==> src/rtl/mm_tile_scheduler.sv <==
// Tile scheduler for the matmul engine: walks (m,n,k) tiles, ping-pongs two banksets
// between the loader and the PE array, and hands finished output tiles to the drainer.
module mm_tile_scheduler #(
  parameter int T    = 16,
  parameter int DW   = 16,
  parameter int SETS = 2
) (
  input  logic          clk,
  input  logic          rst,
  input  logic          start,
  input  logic          abort,
  input  logic [DW-1:0] cfg_M,
  input  logic [DW-1:0] cfg_N,
  input  logic [DW-1:0] cfg_K,
  input  logic [DW-1:0] cfg_Tm,
  input  logic [DW-1:0] cfg_Tn,
  input  logic [DW-1:0] cfg_Tk,
  output logic          busy,
  output logic          done,
  output logic          err_cfg,
  output logic          aborted,
  output logic          ld_valid,
  input  logic          ld_ready,
  output logic          ld_set,
  output logic [DW-1:0] ld_m0,
  output logic [DW-1:0] ld_n0,
  output logic [DW-1:0] ld_k0,
  output logic [DW-1:0] ld_rows,
  output logic [DW-1:0] ld_cols,
  output logic [DW-1:0] ld_depth,
  input  logic          ld_done,
  input  logic          ld_done_set,
  output logic          cp_valid,
  input  logic          cp_ready,
  output logic          cp_set,
  output logic          cp_first_k,
  output logic          cp_last_k,
  input  logic          cp_done,
  input  logic          cp_done_set,
  output logic          dr_valid,
  input  logic          dr_ready,
  output logic [DW-1:0] dr_m0,
  output logic [DW-1:0] dr_n0,
  output logic [DW-1:0] dr_rows,
  output logic [DW-1:0] dr_cols,
  input  logic          dr_done,
  output logic [DW-1:0] tiles_done
);
  typedef enum logic [2:0] {IDLE, CHECK, RUN, ABORTING, FIN} state_t;
  typedef enum logic [1:0] {S_FREE, S_LOADING, S_FULL, S_COMPUTING} set_st_t;
  typedef struct packed {
    logic          first_k;
    logic          last_k;
    logic [DW-1:0] m0;
    logic [DW-1:0] n0;
    logic [DW-1:0] rows;
    logic [DW-1:0] cols;
  } set_meta_t;

  localparam logic [DW-1:0] TMAX = DW'(T);

  state_t        state, state_nxt;
  set_st_t       set_st [SETS];
  set_meta_t     meta   [SETS];
  logic [DW-1:0] c_m, c_n, c_k, c_tm, c_tn, c_tk;
  logic [DW-1:0] it_m, it_n, it_k;
  logic          all_issued, ld_ptr, cp_ptr, drain_pending, ld_first, ld_last;

  logic          cfg_bad, all_free, quiet, run_fin, abort_fin, ld_elig, cp_elig, cp_done_ok;
  logic [DW:0]   m_nxt, n_nxt, k_nxt;
  logic          m_end, n_end, k_end;
  logic [DW-1:0] rem_m, rem_n, rem_k, rows_c, cols_c, depth_c;

  assign cfg_bad = (c_m == '0) | (c_n == '0) | (c_k == '0) |
                   (c_tm == '0) | (c_tn == '0) | (c_tk == '0) |
                   (c_tm > TMAX) | (c_tn > TMAX) | (c_tk > TMAX);

  // iterator is kept in range by construction, so the remaining extent never underflows
  assign m_nxt   = {1'b0, it_m} + {1'b0, c_tm};
  assign n_nxt   = {1'b0, it_n} + {1'b0, c_tn};
  assign k_nxt   = {1'b0, it_k} + {1'b0, c_tk};
  assign m_end   = m_nxt >= {1'b0, c_m};
  assign n_end   = n_nxt >= {1'b0, c_n};
  assign k_end   = k_nxt >= {1'b0, c_k};
  assign rem_m   = c_m - it_m;
  assign rem_n   = c_n - it_n;
  assign rem_k   = c_k - it_k;
  assign rows_c  = (c_tm < rem_m) ? c_tm : rem_m;
  assign cols_c  = (c_tn < rem_n) ? c_tn : rem_n;
  assign depth_c = (c_tk < rem_k) ? c_tk : rem_k;

  always_comb begin
    all_free = 1'b1;
    for (int s = 0; s < SETS; s++)
      if (set_st[s] != S_FREE) all_free = 1'b0;
  end

  assign quiet      = all_free & ~drain_pending & ~ld_valid & ~cp_valid & ~dr_valid;
  assign run_fin    = all_issued & quiet;
  assign abort_fin  = quiet;
  assign ld_elig    = (state == RUN) & ~abort & ~all_issued & (set_st[ld_ptr] == S_FREE);
  // a fresh first_k compute would clear accumulators the drainer still has to read
  assign cp_elig    = (state == RUN) & ~abort & (set_st[cp_ptr] == S_FULL) &
                      (~meta[cp_ptr].first_k | ~drain_pending);
  assign cp_done_ok = cp_done & (set_st[cp_done_set] == S_COMPUTING);

  always_comb begin
    state_nxt = state;
    unique case (state)
      IDLE:     if (start) state_nxt = CHECK;
      CHECK:    state_nxt = cfg_bad ? FIN : RUN;
      RUN:      if (abort) state_nxt = ABORTING;
                else if (run_fin) state_nxt = FIN;
      ABORTING: if (abort_fin) state_nxt = FIN;
      FIN:      state_nxt = IDLE;
      default:  state_nxt = IDLE;
    endcase
  end

  always_ff @(posedge clk or negedge rst) begin
    if (!rst) state <= IDLE;
    else      state <= state_nxt;
  end

  always_ff @(posedge clk or negedge rst) begin
    if (!rst) begin
      for (int s = 0; s < SETS; s++) begin
        set_st[s] <= S_FREE;
        meta[s]   <= '0;
      end
    end else begin
      for (int s = 0; s < SETS; s++) begin
        unique case (set_st[s])
          S_FREE:
            if (ld_valid && ld_ready && ld_set == 1'(s)) begin
              set_st[s] <= S_LOADING;
              meta[s]   <= {ld_first, ld_last, ld_m0, ld_n0, ld_rows, ld_cols};
            end
          S_LOADING:
            if (ld_done && ld_done_set == 1'(s)) set_st[s] <= S_FULL;
          S_FULL:
            if (cp_valid && cp_ready && cp_set == 1'(s)) set_st[s] <= S_COMPUTING;
            else if (state == ABORTING && !(cp_valid && cp_set == 1'(s))) set_st[s] <= S_FREE;
          S_COMPUTING:
            if (cp_done && cp_done_set == 1'(s)) set_st[s] <= S_FREE;
          default: set_st[s] <= S_FREE;
        endcase
      end
    end
  end

  always_ff @(posedge clk or negedge rst) begin
    if (!rst) begin
      {c_m, c_n, c_k, c_tm, c_tn, c_tk} <= '0;
      {it_m, it_n, it_k} <= '0;
      {all_issued, ld_ptr, cp_ptr, drain_pending, ld_first, ld_last} <= '0;
      {busy, done, err_cfg, aborted} <= '0;
      {ld_valid, ld_set, ld_m0, ld_n0, ld_k0, ld_rows, ld_cols, ld_depth} <= '0;
      {cp_valid, cp_set, cp_first_k, cp_last_k} <= '0;
      {dr_valid, dr_m0, dr_n0, dr_rows, dr_cols} <= '0;
      tiles_done <= '0;
    end else begin
      done <= (state == FIN);
      if (state == IDLE && start) begin
        {c_m, c_n, c_k, c_tm, c_tn, c_tk} <= {cfg_M, cfg_N, cfg_K, cfg_Tm, cfg_Tn, cfg_Tk};
        {it_m, it_n, it_k} <= '0;
        {all_issued, ld_ptr, cp_ptr, drain_pending} <= '0;
        {err_cfg, aborted} <= '0;
        tiles_done <= '0;
        busy       <= 1'b1;
      end else if (state == FIN) begin
        busy <= 1'b0;
      end
      if (state == CHECK && cfg_bad) err_cfg <= 1'b1;
      if (state == RUN && abort)     aborted <= 1'b1;

      if (ld_valid) begin
        if (ld_ready) begin
          ld_valid <= 1'b0;
          ld_ptr   <= ~ld_ptr;
          if (k_end) begin
            it_k <= '0;
            if (n_end) begin
              it_n <= '0;
              if (m_end) all_issued <= 1'b1;
              else       it_m <= m_nxt[DW-1:0];
            end else it_n <= n_nxt[DW-1:0];
          end else it_k <= k_nxt[DW-1:0];
        end
      end else if (ld_elig) begin
        ld_valid <= 1'b1;
        ld_set   <= ld_ptr;
        {ld_m0, ld_n0, ld_k0} <= {it_m, it_n, it_k};
        {ld_rows, ld_cols, ld_depth} <= {rows_c, cols_c, depth_c};
        ld_first <= (it_k == '0);
        ld_last  <= k_end;
      end

      if (cp_valid) begin
        if (cp_ready) begin
          cp_valid <= 1'b0;
          cp_ptr   <= ~cp_ptr;
        end
      end else if (cp_elig) begin
        cp_valid   <= 1'b1;
        cp_set     <= cp_ptr;
        cp_first_k <= meta[cp_ptr].first_k;
        cp_last_k  <= meta[cp_ptr].last_k;
      end

      if (dr_valid && dr_ready) dr_valid <= 1'b0;
      if (cp_done_ok && meta[cp_done_set].last_k && state == RUN) begin
        drain_pending <= 1'b1;
        dr_valid      <= 1'b1;
        {dr_m0, dr_n0} <= {meta[cp_done_set].m0, meta[cp_done_set].n0};
        {dr_rows, dr_cols} <= {meta[cp_done_set].rows, meta[cp_done_set].cols};
      end else if (dr_done && drain_pending) begin
        drain_pending <= 1'b0;
        tiles_done    <= tiles_done + 1'b1;
      end
    end
  end
endmodule

==> config.mk <==
export PLATFORM = ihp-sg13g2
export DESIGN_NAME = mm_tile_scheduler
export DESIGN_NICKNAME = d
export VERILOG_FILES = /design/src/rtl/mm_tile_scheduler.sv
export SDC_FILE = /design/constraint.sdc
export NUM_CORES = 1
export LEC_CHECK = 0
export ABC_CLOCK_PERIOD_IN_PS = 3060
export BUFFER_PORTS_ARGS = -buffer_cell sg13g2_buf_4
export CAP_MARGIN = 5
export CORE_MARGIN = 20
export CORE_UTILIZATION = 54
export CTS_CLUSTER_DIAMETER = 200
export DETAILED_ROUTE_END_ITERATION = 8
export PLACE_DENSITY = 0.78
export SKIP_LAST_GASP = 1
export SLEW_MARGIN = 20
export SYNTH_ARGS = -nofsm -noshare
export SYNTH_HDL_FRONTEND = slang
export SYNTH_SLANG_ARGS = --single-unit
==> constraint.sdc <==
create_clock -name clk -period 3.06 [get_ports clk]
set_input_delay 0.459 -clock clk [delete_from_list [all_inputs] [get_ports clk]]
set_output_delay 0.459 -clock clk [all_outputs]
set_load 0.01 [all_outputs]
==> impl_metrics.py, run 1 <==
metrics = {
    "run_status": {
        "status": "finished, violations left",
        "violations": "max-fanout violations, negative setup slack",
    },
    "critical_path": {
        "critPathCaptureType": "flop",
        "critPathArrivalTime_ns": 3.51,
        "worst_path_most_repeated_cell": "a221oi_1",
        "rrSetupSlack_ns": -0.25,
        "worst_setup_path_start_kind": "flop",
        "cp_top_family": "simple AND/OR/NAND/NOR gates",
        "r2r.worst_path.cells": 21,
        "crit_type": "flop to flop",
        "worstPathCellList": "nand3_1 -> a221oi_1 -> buf_2 -> nor4_1 -> or4_1 -> o21ai_1 -> a221oi_1 -> or3_1 -> xnor2_1 -> or2_1 -> a221oi_1 -> buf_1 -> nor3_1 -> a221oi_1 -> o21ai_1 -> nor4_2 -> buf_2 -> nand2_2 -> buf_8 -> mux2_1 -> a21o_1",
        "path_buf_inv": 4,
        "max_stage_delay_ns": 0.31,
        "cp_data_required_time_ns": 3.27,
        "rr_endpoint": "it_m[11]",
        "r2r-start": "it_n[1]",
        "critPathSlowestCell": "or4_1",
        "cp_max_fo": 8,
    },
    "clocking": {
        "cts_inserted_buffers": 77,
        "clock_sinks": 476,
        "cts_tree": "done",
        "clk_latency_ns": 0.34,
        "clkSlewWorstSetupHoldPaths_ns": 0.02,
        "htreeDepth": 4,
        "cts_hold_buf": 0,
        "clk_path_buf_depth": 3,
        "cts_root_buffer": "buf_16",
    },
    "timing": {
        "final_max_slew_viol_count": 0,
        "setup_ws_ns": -0.246,
        "hold_violations": 0,
        "setup_viol": 34,
        "drv_fanout": 1,
        "worstMarginPinSlew_ns": 0.665,
        "fmax_ghz": 0.302,
        "clock_skew_ns": 0.0290,
        "min_period_ns": 3.31,
        "rsz0062_at_grt": "yes",
        "holdWs_ns": 0.273,
        "fin_crit_sh": 1.08,
        "slew_headroom": 0.735,
    },
    "detailed_routing": {
        "routedLengthmetal2_microns": 54300,
        "drt_iter0_drc": 1671,
        "viasPerCell": 6.55,
        "totalWireLength_microns": 120000,
        "ant_nets": 0,
        "drc": 0,
        "vias": 25600,
        "metal4_length_microns": 4870,
        "wl_metal3_microns": 61100,
        "wire_per_inst_microns": 30.8,
        "first_pass_iters": 5,
    },
    "cells_and_area": {
        "diodes": 0,
        "finalNetCount": 4015,
        "synthToLayoutAreaGrowth_pct": 18.5,
        "drive_above_1_share": 0.135,
        "fill_cells": 4514,
        "fin_cells": 3910,
    },
    "global_routing": {
        "metal2_usage": 0.269,
        "use_metal4": 0.00247,
        "track_usage": 0.124,
        "grt_pass1_vias": 25200,
        "grtUsagemetal3": 0.226,
        "grt_max_degree": 17,
        "top_usage_layer": "Metal2",
        "antenna_found_initial": 0,
        "grt_pass1_wl_microns": 179000,
        "overflow": 0,
    },
    "min_path": {
        "hold_class": "primary input to flop",
        "worstHoldStart": "cfg_N[8]",
        "hold_path_end": "c_n[8]",
        "hold_depth": 3,
    },
    "place": {
        "dp_hpwl_microns": 94100,
        "finalWeightedCongestion": 0.546,
        "portBuffers": 294,
        "pre_cts_ws_ns": -0.121,
        "dp_cells": 3781,
    },
    "synthesis": {
        "syn_inst": 3365,
        "yosysWarnings": 1,
        "synth_ff_type": "dfrbpq_1",
        "synth.avg_cell_area_sq_um": 15.5,
        "seq_area_frac_synth": 0.446,
        "ys_seq_elements": 476,
        "syn_area_sq_um": 52300,
        "synthesis.nets": 3473,
        "synth_cell_types": 35,
    },
    "pwr": {
        "p_total_uw": 18200,
        "powerDensity_nw_per_um2": 294,
        "p_leak_uw": 2.53,
        "ir_worst_vdd_mv": 8.60,
    },
    "floorplanning": {
        "start_util": 0.550,
        "die_h_microns": 351,
        "design.core.area_sq_um": 95100,
        "dieArea_sq_um": 123000,
        "die_w_microns": 351,
        "ios": 295,
        "tapCellCount": 0,
        "num_rows": 81,
    },
    "run": {
        "cap_violations": 0,
    },
}
[routing by layer]
metal / share of wire / vias up
Metal4: 0.040 / 12
Metal3: 0.51 / 767
Metal2: 0.45 / 11800
Metal1: - / 13000
Metal5: 0.00035 / -
[final cells by class]
class / instances / area, sq um / area share
Clock buffer: 81 / 3670 / 0.0593
Clock inverter: 1 / 10.9 / 0.000176
Inverter: 115 / 628 / 0.0101
Multi-Input combinational cell: 2410 / 25700 / 0.416
Sequential cell: 476 / 23300 / 0.377
Timing Repair Buffer: 827 / 8530 / 0.138
[stage by stage]
stage,util,instance area [sq um],TNS (ns)
4_1_cts,0.643,61200,-1.15
3_5_place_dp,0.603,57300,-1.53
5_1_grt,0.651,61900,-16.57
2_1_floorplan,-,52300,-0.0193
6_report,0.651,61900,-3.70
3_3_place_gp,0.603,57300,-0.119
[Yosys cell counts (3+ instances only)]
| cell | count | share of area |
|---|---|---|
| nor4_1 | 64 | 0.013 |
| or4_1 | 18 | 0.0050 |
| nor2_1 | 253 | 0.035 |
| and3_1 | 22 | 0.0053 |
| mux2_1 | 262 | 0.091 |
| and2_1 | 53 | 0.0092 |
| a21oi_1 | 281 | 0.049 |
| inv_1 | 114 | 0.012 |
| or2_1 | 38 | 0.0066 |
| nor4_2 | 4 | 0.0017 |
| nor2b_1 | 121 | 0.021 |
| nand3b_1 | 22 | 0.0053 |
| a221oi_1 | 64 | 0.018 |
| nand2_2 | 3 | 0.00062 |
| dfrbpq_1 | 476 | 0.45 |
| nand2_1 | 300 | 0.042 |
| nand3_1 | 108 | 0.019 |
| a21o_1 | 62 | 0.015 |
| buf_2 | 45 | 0.0078 |
| nand4_1 | 48 | 0.010 |
| buf_4 | 12 | 0.0033 |
| or3_1 | 17 | 0.0041 |
| buf_1 | 299 | 0.042 |
| buf_8 | 6 | 0.0027 |
| and4_1 | 13 | 0.0036 |
| xor2_1 | 36 | 0.010 |
| nor3_1 | 88 | 0.015 |
| xnor2_1 | 112 | 0.031 |
| o21ai_1 | 307 | 0.053 |
| a22oi_1 | 38 | 0.0079 |
| nand2b_1 | 73 | 0.013 |
[how the worst max path moves through the flow]
stage / start / to / slack (ns) / depth (start not counted)
5_1_grt: it_n[1] / it_m[11] / -0.52 / 24
4_1_cts: it_n[1] / it_m[1] / -0.12 / 19
2_1_floorplan: it_n[1] / it_m[11] / -0.02 / 25
3_5_place_dp: it_n[2] / it_m[1] / -0.12 / 21
6_report: it_n[1] / it_m[11] / -0.25 / 21
3_3_place_gp: it_n[1] / it_m[1] / -0.04 / 20
[worst min-delay path, stage by stage]
cell,delay (ns)
buf_4,0.06
nand2_1,0.03
o21ai_1,0.04
[flip-flops by register name (all words and copies together), names as in the netlist, 16 cells and up]
signal      cells
c_k            16
c_m            16
c_n            16
c_tk           16
c_tm           16
c_tn           16
dr_cols        16
dr_m0          16
dr_n0          16
dr_rows        16
it_k           16
it_m           16
it_n           16
ld_cols        16
ld_depth       16
ld_k0          16
ld_m0          16
ld_n0          16
ld_rows        16
meta          132
tiles_done     16
[where the power goes]
group          total, uW  internal (uW)  switching, uW
Sequential          9100           8800            301
Combinational       3350           1450           1890
Clock               5760           3850           1910
Total              18200          14100           4100
[cells in the final DEF (no fill, tap or decap), types with 82 or more instances in the layout]
cell type and n:
a21oi_1 269, buf_1 466, buf_16 82, buf_4 302
dfrbpq_1 463, inv_1 114, mux2_1 262, nand2_1 299
nand3_1 108, nor2_1 250, nor2b_1 114, o21ai_1 307
xnor2_1 112
[cell families (layout without fill, tap and decap cells)]
family	after synthesis	in the layout	share of synthesized area
AO/OA/AOI/OAI	754	754	0.143
AND/OR/NAND/NOR	1246	1246	0.209
buffers and inverters	479	1024	0.0691
flip-flops	476	476	0.446
XOR/XNOR	148	148	0.0411
multiplexers	262	262	0.0909
[repair_timing]
| item | in CTS | in global routing |
|---|---|---|
| resized for setup | 14 | 88 |
| setup buffers | 10 | 42 |
| setup endpoints to repair | 32 | 88 |
| pin swaps | 6 | 58 |
No activity file was read; power rests on OpenSTA's default activity.
==> inputs of run 2 (changes only) <==
--- a/config.mk
+++ b/config.mk
@@ -5,14 +5,14 @@
 export SDC_FILE = /design/constraint.sdc
 export NUM_CORES = 1
 export LEC_CHECK = 0
-export ABC_CLOCK_PERIOD_IN_PS = 3060
+export ABC_CLOCK_PERIOD_IN_PS = 3100
 export BUFFER_PORTS_ARGS = -buffer_cell sg13g2_buf_4
 export CAP_MARGIN = 5
 export CORE_MARGIN = 20
-export CORE_UTILIZATION = 54
+export CORE_UTILIZATION = 60
 export CTS_CLUSTER_DIAMETER = 200
 export DETAILED_ROUTE_END_ITERATION = 8
-export PLACE_DENSITY = 0.78
+export PLACE_DENSITY = 0.82
 export SKIP_LAST_GASP = 1
 export SLEW_MARGIN = 20
 export SYNTH_ARGS = -nofsm -noshare
==> constraint.sdc (replaced) <==
create_clock -name clk -period 3.1 [get_ports clk]
set_input_delay 0.465 -clock clk [delete_from_list [all_inputs] [get_ports clk]]
set_output_delay 0.465 -clock clk [all_outputs]
set_load 0.01 [all_outputs]
==> run 2 against run 1 <==
The run still ends with max-fanout violations, negative setup slack unresolved. Routed wire length increased by 8.6%. Sequential power decreased by 1%. Cell count increased by 2.3%. Flip-flop and latch count unchanged. Count of clock-buffer cells in the layout unchanged. Global-route usage increased by 2.1 points. Highest routed layer unchanged.
==> impl_metrics.py, run 2 (same netlist as run 1, synthesis figures left out) <==
metrics = {
    "timing": {
        "hold_violations": 0,
        "slew_headroom": 0.674,
        "rsz0062_at_grt": "yes",
        "final_max_slew_viol_count": 0,
        "fmax_ghz": 0.295,
        "fin_tns_setup_ns": -6.01,
        "setup_ws_ns": -0.285,
        "clock_skew_ns": 0.0204,
        "drv_fanout": 1,
        "worstMarginPinSlew_ns": 0.818,
        "min_period_ns": 3.39,
        "setup_viol": 36,
        "fin_crit_sh": 1.09,
    },
    "clocking": {
        "clk_latency_ns": 0.33,
        "cts_hold_buf": 0,
        "htreeDepth": 4,
        "cts_tree": "done",
        "cts_inserted_buffers": 77,
        "clkSlewWorstSetupHoldPaths_ns": 0.02,
        "clock_sinks": 476,
        "clk_path_buf_depth": 3,
        "cts_root_buffer": "buf_16",
    },
    "floorplanning": {
        "tapCellCount": 0,
        "die_h_microns": 335,
        "die_w_microns": 335,
        "start_util": 0.609,
        "ios": 295,
        "design.core.area_sq_um": 85800,
        "num_rows": 77,
        "dieArea_sq_um": 112000,
    },
    "critical_path": {
        "rrSetupSlack_ns": -0.29,
        "r2r.worst_path.cells": 23,
        "critPathArrivalTime_ns": 3.59,
        "r2r-start": "it_n[1]",
        "cp_data_required_time_ns": 3.31,
        "rr_endpoint": "it_m[10]",
        "crit_type": "flop to flop",
        "worst_setup_path_start_kind": "flop",
        "critPathCapture": "it_m[10]",
        "cp_max_fo": 8,
        "startpoint": "it_n[1]",
        "critPathCaptureType": "flop",
    },
    "pwr": {
        "powerDensity_nw_per_um2": 291,
        "p_leak_uw": 1.95,
        "ir_worst_vdd_mv": 8.28,
    },
    "global_routing": {
        "grtUsagemetal3": 0.223,
        "top_usage_layer": "Metal2",
        "grt_pass1_wl_microns": 193000,
        "track_usage": 0.144,
        "use_metal4": 0.0118,
        "grt_pass1_vias": 26400,
        "metal2_usage": 0.358,
        "grt_max_degree": 17,
        "antenna_found_initial": 0,
        "overflow": 0,
    },
    "detailed_routing": {
        "ant_nets": 0,
        "viasPerCell": 7.07,
        "wire_per_inst_microns": 32.6,
        "drc": 0,
        "totalWireLength_microns": 131000,
        "vias": 28300,
        "first_pass_iters": 5,
        "drt_iter0_drc": 2490,
    },
    "cells_and_area": {
        "regMostFlops": "meta",
        "fill_cells": 3542,
        "fin_cells": 4000,
        "finalInstanceArea_sq_um": 62900,
        "drive_above_1_share": 0.142,
        "largest_reg_flops": 132,
        "synthToLayoutAreaGrowth_pct": 20.2,
        "fin_util": 0.733,
        "layout_commonest_cell": "buf_1",
        "final_cell_mix": "buf_1, dfrbpq_1, o21ai_1",
        "diodes": 0,
        "finalNetCount": 4105,
    },
    "run": {
        "cap_violations": 0,
    },
    "place": {
        "dp_cells": 3815,
        "dpl_cell_area_sq_um": 57600,
        "dp_hpwl_microns": 101000,
        "portBuffers": 294,
        "finalWeightedCongestion": 0.549,
        "pre_cts_ws_ns": -0.235,
    },
    "run_status": {
        "violations": "max-fanout violations, negative setup slack",
        "status": "finished, violations left",
    },
    "min_path": {
        "hold_class": "flop to flop",
    },
}
==> run 2: cell types whose count changed in the layout (fill, tap and decap cells not counted), sizes merged <==
| cell | previous run | this run |
|---|---|---|
| buf | 908 | 998 |
==> run 2: power breakdown <==
part | internal (uW) | switching, uW
Combinational | 1590 | 2050
Sequential | 8680 | 286
Clock | 3800 | 1910
Total | 14100 | 4240
==> run 2: cell type report <==
type	instances	area, sq um	share of cell area
flip-flops and latches	476	23300	0.371
multi-input cells	2410	25800	0.411
clock inverters	1	10.9	0.000173
repair buffers	917	9390	0.149
clock buffers	81	3670	0.0584
inverters	115	630	0.0100
==> run 2: stage by stage <==
stage               hold WS, ns  total power [uW]
floorplan                 0.263             11100
global placement          0.274             12100
detailed placement        0.281             12200
CTS                       0.257             17900
global route              0.231             18800
finish                    0.286             18300
==> run 2: per-layer routing <==
metal / wire [microns] / up-vias
Metal4: 11500 / 37
Metal3: 56100 / 1731
Metal2: 62700 / 13300
Metal5: 302 / -
Metal1: - / 13200
==> run 2: how the worst min path moves through the flow <==
stage | startpoint | to | cells after the start
3_5_place_dp | ld_depth[14] | ld_depth[14] | 2
6_report | ld_k0[12] | ld_k0[12] | 2
3_3_place_gp | meta[30] | meta[30] | 2
5_1_grt | cfg_Tn[14] | c_tn[14] | 2
2_1_floorplan | meta[0] | meta[0] | 2
4_1_cts | ld_ready | ld_valid | 2
==> run 2: worst max-delay path, stage by stage, from the launching register on <==
cell and delay, ns:
dfrbpq_2 0.20, buf_1 0.09, a21oi_2 0.10, a221oi_1 0.10
buf_2 0.11, buf_1 0.08, nor4_2 0.21, buf_2 0.14
nor2_2 0.05, xnor2_1 0.14, xnor2_1 0.14, a221oi_1 0.11
buf_1 0.10, a221oi_1 0.22, nor4_1 0.08, a221oi_1 0.17
o21ai_1 0.10, a221oi_1 0.22, o21ai_1 0.13, nor4_2 0.25
nand2_2 0.15, buf_4 0.14, mux2_1 0.13, a21o_1 0.12
==> run 2: what timing repair did <==
item / in CTS / in global routing
gates resized for setup: 14 / 139
setup buffers: 37 / 73
hold endpoints to repair: 0 / 0
pin swaps: 10 / 83
endpoints found under the setup margin: 55 / 93
